File: src/rtl/vram_arbiter.sv
// VRAM arbiter: shares one single-port synchronous VRAM between the PPU fetch engine and the CPU.
// Optional macro VRAM_ARB_STATS_EN adds a saturating CPU stall-cycle counter (stat_cpu_stall, stat_clr).
module vram_arbiter #(
    parameter int ADDR_W     = 15,
    parameter int DATA_W     = 16,
    parameter int STARVE_MAX = 4
) (
    input  logic              clk,
    input  logic              reset_n,
    input  logic              ppu_active,
    input  logic              ppu_req,
    input  logic              ppu_we,
    input  logic [ADDR_W-1:0] ppu_addr,
    input  logic [DATA_W-1:0] ppu_wdata,
    output logic              ppu_gnt,
    output logic              ppu_rvalid,
    output logic [DATA_W-1:0] ppu_rdata,
    input  logic              cpu_req,
    input  logic              cpu_we,
    input  logic [ADDR_W-1:0] cpu_addr,
    input  logic [DATA_W-1:0] cpu_wdata,
    output logic              cpu_gnt,
    output logic              cpu_rvalid,
    output logic [DATA_W-1:0] cpu_rdata,
`ifdef VRAM_ARB_STATS_EN
    input  logic              stat_clr,
    output logic [15:0]       stat_cpu_stall,
`endif
    output logic              mem_en,
    output logic              mem_we,
    output logic [ADDR_W-1:0] mem_addr,
    output logic [DATA_W-1:0] mem_wdata,
    input  logic [DATA_W-1:0] mem_rdata
);

    localparam int SC_W = $clog2(STARVE_MAX + 1);

    logic [SC_W-1:0] starve_cnt;
    logic            starved;
    logic            cpu_win;
    logic            ppu_win;
    logic            accept;
    logic            sel_we;
    logic [ADDR_W-1:0] sel_addr;
    logic [DATA_W-1:0] sel_wdata;

    logic rd_v1, rd_cpu1;
    logic rd_v2, rd_cpu2;

    assign starved = (starve_cnt == SC_W'(STARVE_MAX));

    // CPU wins when alone, when starved, or during blanking; PPU takes everything else
    always_comb begin
        cpu_win = 1'b0;
        ppu_win = 1'b0;
        if (cpu_req && (!ppu_req || starved || !ppu_active)) begin
            cpu_win = 1'b1;
        end else if (ppu_req) begin
            ppu_win = 1'b1;
        end
    end

    // Grants are forced low while reset is held so no handshake can complete
    assign cpu_gnt = cpu_win & reset_n;
    assign ppu_gnt = ppu_win & reset_n;
    assign accept  = cpu_win | ppu_win;

    always_comb begin
        sel_we    = ppu_we;
        sel_addr  = ppu_addr;
        sel_wdata = ppu_wdata;
        if (cpu_win) begin
            sel_we    = cpu_we;
            sel_addr  = cpu_addr;
            sel_wdata = cpu_wdata;
        end
    end

    always_ff @(posedge clk or negedge reset_n) begin
        if (!reset_n) begin
            starve_cnt <= '0;
        end else if (cpu_req && !cpu_win) begin
            if (!starved) begin
                starve_cnt <= starve_cnt + SC_W'(1);
            end
        end else begin
            starve_cnt <= '0;
        end
    end

    // mem_addr/mem_wdata hold across idle cycles; only the strobes drop
    always_ff @(posedge clk or negedge reset_n) begin
        if (!reset_n) begin
            mem_en    <= 1'b0;
            mem_we    <= 1'b0;
            mem_addr  <= '0;
            mem_wdata <= '0;
        end else begin
            mem_en <= accept;
            mem_we <= accept & sel_we;
            if (accept) begin
                mem_addr  <= sel_addr;
                mem_wdata <= sel_wdata;
            end
        end
    end

    always_ff @(posedge clk or negedge reset_n) begin
        if (!reset_n) begin
            rd_v1   <= 1'b0;
            rd_cpu1 <= 1'b0;
            rd_v2   <= 1'b0;
            rd_cpu2 <= 1'b0;
        end else begin
            rd_v1   <= accept & ~sel_we;
            rd_cpu1 <= cpu_win;
            rd_v2   <= rd_v1;
            rd_cpu2 <= rd_cpu1;
        end
    end

    always_ff @(posedge clk or negedge reset_n) begin
        if (!reset_n) begin
            ppu_rvalid <= 1'b0;
            cpu_rvalid <= 1'b0;
            ppu_rdata  <= '0;
            cpu_rdata  <= '0;
        end else begin
            ppu_rvalid <= rd_v2 & ~rd_cpu2;
            cpu_rvalid <= rd_v2 & rd_cpu2;
            if (rd_v2 && !rd_cpu2) begin
                ppu_rdata <= mem_rdata;
            end
            if (rd_v2 && rd_cpu2) begin
                cpu_rdata <= mem_rdata;
            end
        end
    end

`ifdef VRAM_ARB_STATS_EN
    always_ff @(posedge clk or negedge reset_n) begin
        if (!reset_n) begin
            stat_cpu_stall <= '0;
        end else if (stat_clr) begin
            stat_cpu_stall <= '0;
        end else if (cpu_req && !cpu_win && (stat_cpu_stall != 16'hFFFF)) begin
            stat_cpu_stall <= stat_cpu_stall + 16'd1;
        end
    end
`endif

endmodule

File: config.mk
export PLATFORM = ihp-sg13g2
export DESIGN_NAME = vram_arbiter
export DESIGN_NICKNAME = d
export VERILOG_FILES = /design/src/rtl/vram_arbiter.sv
export SDC_FILE = /design/constraint.sdc
export NUM_CORES = 1
export LEC_CHECK = 0
export BUFFER_PORTS_ARGS = -buffer_cell sg13g2_buf_2
export CAP_MARGIN = 10
export CORE_ASPECT_RATIO = 1.75
export CORE_MARGIN = 20
export CORE_UTILIZATION = 35
export DETAILED_ROUTE_END_ITERATION = 10
export PLACE_DENSITY = 0.6
export SYNTH_ARGS = -nofsm -noshare
export SYNTH_HDL_FRONTEND = slang
export SYNTH_SLANG_ARGS = --single-unit
File: constraint.sdc
create_clock -name clk -period 2.1 [get_ports clk]
set_clock_uncertainty 0.2 [all_clocks]
set_input_delay 0.42 -clock clk [delete_from_list [all_inputs] [get_ports clk]]
set_output_delay 0.42 -clock clk [all_outputs]
set_load 0.1 [all_outputs]
==> results of run 1 <==
## report_power, final
group / total [mW] / internal, mW / switching (mW)
combinational: 1.23 / 0.324 / 0.910
sequential: 2.22 / 2.15 / 0.0702
clock: 1.61 / 1.15 / 0.468
## cell usage in the layout, fill, tap and decap left out, drive strengths merged
| cell | n |
|---|---|
| buf | 196 |
| mux2 | 94 |
| dfrbpq | 74 |
| inv | 11 |
| o21ai | 4 |
| and2 | 3 |
| nand2b | 3 |
| nand2 | 2 |
| nor2 | 2 |
| nor3 | 2 |
| dlygate4sd3 | 2 |
| xnor2 | 1 |
| nor2b | 1 |
| or2 | 1 |
| a21o | 1 |
| nand3 | 1 |
| nand3b | 1 |
| and3 | 1 |
| a21oi | 1 |
## what timing repair did
action	4_1_cts	5_1_grt
setup buffers	0	0
endpoints found under the setup margin	0	0
endpoints found under the hold margin	2	0
hold buffers	2	0
## logic make-up after synthesis
| kind of cell | share of synthesized area |
|---|---|
| mux | 0.292 |
| simple gates | 0.0272 |
| compound gates | 0.0102 |
| xor+xnor | 0.00248 |
| flops | 0.618 |
| buf+inv | 0.0495 |
## metal layers
metal | vias up | share of wire | track usage
Metal1 | 1180 | - | -
Metal2 | 984 | 0.59 | 0.178
Metal3 | 2 | 0.41 | 0.0935
Metal4 | 0 | 0.000075 | 0
Metal5 | - | 0 | 0
## layout make-up
type / count / share of cell area
Sequential cell: 74 / 0.452
Inverter: 5 / 0.00339
Multi-Input combinational cell: 118 / 0.243
Timing Repair Buffer: 181 / 0.205
Clock inverter: 6 / 0.00407
Clock buffer: 17 / 0.0934
## worst max-delay path by stage
stage                  start      end  slack (ns)
2_1_floorplan        cpu_req  ppu_gnt        0.07
3_3_place_gp      ppu_active  cpu_gnt        0.43
3_5_place_dp      ppu_active  cpu_gnt        0.41
4_1_cts        starve_cnt[1]  cpu_gnt        0.23
5_1_grt        starve_cnt[1]  cpu_gnt        0.12
6_report       starve_cnt[1]  cpu_gnt        0.24
## through the flow
| stage | power (mW) | setup WS, ns | std cells | utilization |
|---|---|---|---|---|
| after floorplan | 3.19 | 0.0670 | 209 | - |
| after global placement | 3.47 | 0.425 | 376 | 0.445 |
| after detailed placement | 3.48 | 0.406 | 376 | 0.445 |
| after CTS | 5.12 | 0.225 | 401 | 0.495 |
| after global routing | 5.22 | 0.116 | 401 | 0.495 |
| final | 5.07 | 0.242 | 401 | 0.495 |
## sequential cells by signal (all words and copies together) (netlist names)
register	count
rd_v1	1
mem_we	1
ppu_rvalid	1
mem_wdata	16
rd_cpu2	1
rd_v2	1
mem_en	1
starve_cnt	3
cpu_rvalid	1
mem_addr	15
ppu_rdata	16
rd_cpu1	1
cpu_rdata	16
## critical path: cells and delay by family, from the launching register on
kind / cells / cell delay (ns)
compound gates: 1 / 0.17
buf+inv: 1 / 0.21
flops: 1 / 0.21
simple gates: 3 / 0.37
==> results.cfg, run 1 <==
[run_status]
outcome = finished, violations left
violations = fanout limit

[timing]
drv_fanout = 1
finalHoldViolCount = 0
slew_headroom = 0.894
rsz0062_at_grt = false
drv_slew = 0
setup_viol = 0
worst_pin_slew_ns = 0.266
clock.fmax_mhz = 538
fin_crit_sh = 0.885
hold_ws_ns = 0.0802
period_needed_ns = 1.86
setup-tns-final_ns = 0

[place]
place_hpwl_um = 11000
port-buffer-count = 153
gp_congestion = 0.594
dpl_cell_area_um2 = 7210

[setup_path]
startpoint_type = flop
path_class = flop to output pin
worst_path_largest_cell_delay_ns = 0.21
cp.required_ns = 1.48
end_kind = output pin
arrival_ns = 1.24
r2r_start = starve_cnt[1]
slowest_stage = dfrbpq_1
cp_common_cell = and2_1
crit_path_max_fanout = 5
reg2reg_depth = 6
timing.reg2reg.setup_slack_ns = 0.55
worstReg2RegEnd = mem_addr[11]
crit_chain = nand2b_2, o21ai_1, and2_1, and2_1, buf_2

[synth]
yosys.area.top_type_share = 0.618
synth_common_cells = mux2_1, dfrbpq_1, inv_1
synthCells = 209
synth.cell_area_um2 = 5860
synth.distinct_cells = 23
ys_seq_area_frac = 0.618
synthMostInstantiatedCell = mux2_1
synth_area_leaders = dfrbpq_1, mux2_1, buf_16
syn_avg_cell_area_um2 = 28.0
ys_warn_count = 1
yosysTopAreaCell = dfrbpq_1
syn_nets = 294
synth_ff_type = dfrbpq_1
ys_ff_latch = 74

[detailed_routing]
metal3WireLength_um = 5440
drc = 0
drt_wl_total_um = 13400
viasPerCell = 5.40
drt_iter0_drc = 75
wire_per_inst_um = 33.4
wl_metal4_um = 1
wl_metal2_um = 7940
first_pass_iters = 4
vias = 2166
ant_nets = 0

[die]
num_rows = 44
fp.dieW_um = 138
tap-cell-count = 0
dieArea_um2 = 29100
initial_core_util = 0.362
coreArea_um2 = 16200
die_h_um = 211
io_pins = 154

[global_routing]
antenna_found_initial = 0
grt_pass1_wl_um = 19800
overflow = 0
grt_max_degree = 17
first_global_vias = 2497
track_usage = 0.0653

[clock_tree]
clock_latency_ns = 0.29
tritoncts = done
clockRootBuffer = buf_8
cts_sinks = 74
clk_pin_slew_worst_paths_ns = 0.03
cts_max_path_buffers = 2
numCtsBuffers = 17
cts_htree_levels = 4
ctsResizeCount = 0

[hold_path]
holdPathEnd = rd_v1
whs_path_depth = 2
hp-class = primary input to flop
hold_start = ppu_we

[power_and_ir_drop]
powerDensity_nw_per_um2 = 632
leakagePower_nw = 578
peakVddDrop_uv = 4350

[cells_and_area]
fin_area_um2 = 8030
area.sequential_um2 = 3630
drive_above_1_share = 0.439
synthToLayoutAreaGrowth_pct = 36.9
final.fill_count = 910
multiInputGateArea_um2 = 1950
num_antenna_cells = 0
fin_nets = 482

[run]
max_cap_viol_count = 0
Note: power is estimated with default switching activity, not from simulation.
==> inputs of run 2 (changes only) <==
CORE_UTILIZATION = 52   (was 35)
PLACE_DENSITY = 0.85   (was 0.6)
==> run 2 against run 1 <==
Compared with the run above:
- the flow still finishes with violations (fanout limit)
- clock power fell by 41%
- combinational power about the same
- fmax is 0.34% lower
- critical path depth unchanged
- via count down 2.0%
- clock-buffer cell count unchanged
- sequential share of layout area up 2.0 points
- utilization grew 21 points
- sequential power hardly changed
- hold slack got worse by 0.038 ns
- die area decreased by 25%
==> results.cfg, run 2 (synthesized netlist as in run 1, its figures left out) <==
[detailed_routing]
ant_nets = 0
first_pass_iters = 4
drt_wl_total_um = 12600
vias = 2122
drc = 0
viasPerCell = 5.32
wire_per_inst_um = 31.7
drt_iter0_drc = 83

[timing]
slew_headroom = 0.906
setup_ws_ns = 0.236
hold_ws_ns = 0.0417
clock.fmax_mhz = 536
worst_pin_slew_ns = 0.236
drv_fanout = 1
setup-tns-final_ns = 0
drv_slew = 0
finalHoldViolCount = 0
rsz0062_at_grt = false
fin_crit_sh = 0.888
period_needed_ns = 1.86
setup_viol = 0

[clock_tree]
cts_sinks = 74
numCtsBuffers = 17
ctsResizeCount = 0
clk_pin_slew_worst_paths_ns = 0.03
tritoncts = done
clock_latency_ns = 0.33
clockRootBuffer = buf_4
cts_max_path_buffers = 2
cts_htree_levels = 4
cts_setup_buffers = 0

[die]
coreArea_um2 = 10800
die_h_um = 180
fp.dieW_um = 120
tap-cell-count = 0
initial_core_util = 0.541
dieArea_um2 = 21700
io_pins = 154
num_rows = 36

[power_and_ir_drop]
internal_power_mw = 3.06
finalPower_mw = 4.40
power_frac_clock = 0.215
seqPwrFrac = 0.505
peakVddDrop_uv = 4160
powerDensity_nw_per_um2 = 572
power_frac_comb = 0.281
p_switching_mw = 1.34
leakagePower_nw = 267
netSwitchingFraction = 0.305

[global_routing]
grt_pass1_wl_um = 18200
grt_max_degree = 17
antenna_found_initial = 0
track_usage = 0.0803
overflow = 0
first_global_vias = 2314

[setup_path]
critical_path.top_delay_family = simple AND/OR/NAND/NOR gates
arrival_ns = 1.24
cp.required_ns = 1.48
crit_path_max_fanout = 6
crit_chain = nand2b_2, o21ai_1, a21o_2, nor2_1, buf_16
worst-path-buf-inv = 1
worst_path_largest_cell_delay_ns = 0.23
path_class = flop to output pin
slowest_stage = dfrbpq_1
end_kind = output pin
startpoint_type = flop

[cells_and_area]
layout_common_cells = buf_2, mux2_1, dfrbpq_1
final_cells = 399
fin_nets = 480
drive_above_1_share = 0.441
fin_util = 0.709
largestRegisters = cpu_rdata (16), mem_wdata (16), ppu_rdata (16)
final_common_cell = buf_2
num_antenna_cells = 0
synthToLayoutAreaGrowth_pct = 31.2
fin_area_um2 = 7690

[run]
max_cap_viol_count = 0

[run_status]
outcome = finished, violations left
violations = fanout limit

[place]
port-buffer-count = 153
dp_cells = 374
post-place-ws_ns = 0.406
gp_congestion = 0.537
dpl_cell_area_um2 = 7230
place_hpwl_um = 10600

[hold_path]
hp-class = primary input to flop
## run 2: changes by cell type in the layout (fill, tap and decap cells not counted), sizes merged
| cell | delta |
|---|---|
| buf | -2 |
## run 2: timing repair
item                                    4_1_cts  5_1_grt
endpoints found under the setup margin        0        0
hold endpoints to repair                      2        0
hold buffers                                  2        0
## run 2: power groups by stage
stage / clock network, mW / logic, mW / registers (mW)
floorplan: 0 / 0.234 / 2.96
global placement: 0 / 1.23 / 2.23
detailed placement: 0 / 1.24 / 2.24
CTS: 0.964 / 1.25 / 2.23
global route: 1.02 / 1.28 / 2.24
finish: 0.945 / 1.24 / 2.22
## run 2: layout make-up
cell class | instances | area, um^2
clock buffer | 17 | 392
clock inverter | 6 | 32.7
fill | 453 | 3150
inverter | 5 | 27.2
multi-input combinational | 118 | 1950
sequential | 74 | 3630
timing repair buffer | 179 | 1670
## run 2: path summary, 6_finish.rpt
path,from,end,slack (ns),cells past startpoint
worst max-delay path,starve_cnt[1],ppu_gnt,0.24,5
worst min-delay path,ppu_we,rd_v1,0.04,2
worst max register to register,starve_cnt[1],mem_addr[7],0.48,6
worst min register to register,ppu_rdata[13],ppu_rdata[13],0.12,1
max in group asynchronous,reset_n,mem_wdata[12],1.04,3
min in group asynchronous,reset_n,mem_wdata[13],0.14,1
## run 2: routing by layer
metal / track usage / vias up / wire, um / part of all wire
Metal5: 0 / - / 0 / 0
Metal4: 0 / 0 / 153 / 0.012
Metal3: 0.107 / 20 / 4740 / 0.38
Metal2: 0.227 / 925 / 7740 / 0.61
Metal1: - / 1177 / - / -
## run 2: worst reg2reg max path: cells and delay by family (launching register included)
kind | cells | stage delay, ns
buffers and inverters | 2 | 0.46
AO/OA/AOI/OAI | 2 | 0.27
flip-flops | 1 | 0.22
multiplexers | 1 | 0.21
AND/OR/NAND/NOR | 1 | 0.14
==> inputs of run 3 (changes only) <==
GPL_TIMING_DRIVEN = 0   (was not set)
==> run 3 against run 2 <==
Compared with the run above:
- the flow still finishes with violations (fanout limit)
- non-clock buffer count grew 9
- cell area grew 2.6%
- combinational power is essentially flat
- sequential cell count is the same
- largest cell class unchanged
- largest power group unchanged
- highest routed layer unchanged
==> results.cfg, run 3 (synthesized netlist as in run 1, its figures left out) <==
[clock_tree]
clock_latency_ns = 0.33
cts_htree_levels = 4
tritoncts = done
cts_setup_buffers = 0
clk_pin_slew_worst_paths_ns = 0.03
clockRootBuffer = buf_4
numCtsBuffers = 17
cts_sinks = 74
cts_max_path_buffers = 2

[cells_and_area]
layout_common_cells = buf_2, mux2_1, dfrbpq_1
area.sequential_um2 = 3630
fin_nets = 489
num_antenna_cells = 0
multiInputGateArea_um2 = 1950
drive_above_1_share = 0.468
synthToLayoutAreaGrowth_pct = 34.6
largestRegisters = cpu_rdata (16), mem_wdata (16), ppu_rdata (16)
final_common_cell = buf_2
final.fill_count = 463

[global_routing]
grt_pass1_wl_um = 19700
overflow = 0
first_global_vias = 2529
grt_max_degree = 17
track_usage = 0.0875
antenna_found_initial = 0

[setup_path]
end_kind = output pin
crit_path_max_fanout = 8
arrival_ns = 1.40
startpoint_type = primary input
cp.required_ns = 1.48
path_class = primary input to output pin

[detailed_routing]
drt_iter0_drc = 141
vias = 2240
top_layer_used = Metal4
first_pass_iters = 4
drc = 0
ant_nets = 0
wl_metal4_um = 188
viasPerCell = 5.49
metal3WireLength_um = 5070
drt_wl_total_um = 13500
wire_per_inst_um = 33.0
wl_metal2_um = 8210

[timing]
finalHoldViolCount = 0
setup_ws_ns = 0.0838
rsz0062_at_grt = false
drv_slew = 0
clock.fmax_mhz = 496
period_needed_ns = 2.02
fin_crit_sh = 0.960
setup_viol = 0
drv_fanout = 1
worst_pin_slew_ns = 0.255
slew_headroom = 0.898

[run]
max_cap_viol_count = 0

[die]
num_rows = 36
io_pins = 154
fp.dieW_um = 120
die_h_um = 180
dieArea_um2 = 21700
initial_core_util = 0.541
coreArea_um2 = 10800
tap-cell-count = 0

[place]
post-place-ws_ns = -0.230
gp_congestion = 0.533
port-buffer-count = 152
place_hpwl_um = 11000

[hold_path]
hp-class = primary input to flop

[power_and_ir_drop]
finalPower_mw = 4.44
leakagePower_nw = 254
powerDensity_nw_per_um2 = 562
peakVddDrop_uv = 3130

[run_status]
outcome = finished, violations left
violations = fanout limit
-- run 3: changes by cell type in the layout (fill, tap and decap cells not counted) --
| cell | before | now |
|---|---|---|
| dfrbpq_1 | 74 | 73 |
| buf_2 | 151 | 159 |
| buf_8 | 16 | 18 |
| nor2_2 | 0 | 1 |
| buf_4 | 1 | 2 |
| buf_1 | 24 | 20 |
| dfrbpq_2 | 0 | 1 |
| nor2_1 | 2 | 1 |
| buf_16 | 2 | 4 |
-- run 3: cell type report --
class                   count  share of cell area
flip-flops and latches     74               0.460
multi-input cells         118               0.247
repair buffers            176               0.203
clock buffers              17              0.0497
plain buffers              12              0.0333
clock inverters             6             0.00414
inverters                   5             0.00345
-- run 3: what timing repair did --
item | in CTS | in global routing
endpoints found under the setup margin | 2 | 2
endpoints found under the hold margin | 2 | 0
hold buffers | 2 | 0
pin swaps | 0 | 0
resized for setup | 8 | 2
-- run 3: critical path, cell delays in order --
cell and delay [ns]:
buf_8 0.05, buf_1 0.19, buf_1 0.18, buf_2 0.17, and2_1 0.12, and2_1 0.09, buf_4 0.16
-- run 3: report_power, final --
part	internal, mW	switching (mW)	total (mW)
clock	0.582	0.372	0.954
combinational	0.345	0.921	1.27
sequential	2.15	0.0679	2.22
-- run 3: through the flow --
step | hold WS (ns) | TNS (ns) | area, um^2 | instances | util
finish | 0.0414 | 0 | 7890 | 408 | 0.728
global route | 0.0204 | 0 | 7890 | 408 | 0.728
CTS | 0.0281 | 0 | 7880 | 408 | 0.727
detailed placement | -0.0141 | -0.446 | 7400 | 383 | 0.683
global placement | -0.0138 | -0.284 | 7240 | 361 | 0.668
floorplan | -0.0164 | 0 | 5860 | 209 | -
-- run 3: per-layer routing --
metal,up-vias,global-route usage
Metal1,1196,-
Metal2,1019,0.250
Metal3,25,0.114
Metal4,0,0
Metal5,-,0
-- run 3: path summary, 6_finish.rpt --
path	from	end	slack [ns]	cells past startpoint
max in group asynchronous	reset_n	ppu_rdata[11]	0.79	5
setup / recovery	cpu_req	cpu_gnt	0.08	7
hold reg to reg	ppu_rdata[7]	ppu_rdata[7]	0.12	1
hold / removal	ppu_we	rd_v1	0.04	2
setup reg to reg	starve_cnt[1]	mem_addr[4]	0.61	7
min in group asynchronous	reset_n	mem_addr[9]	0.35	3
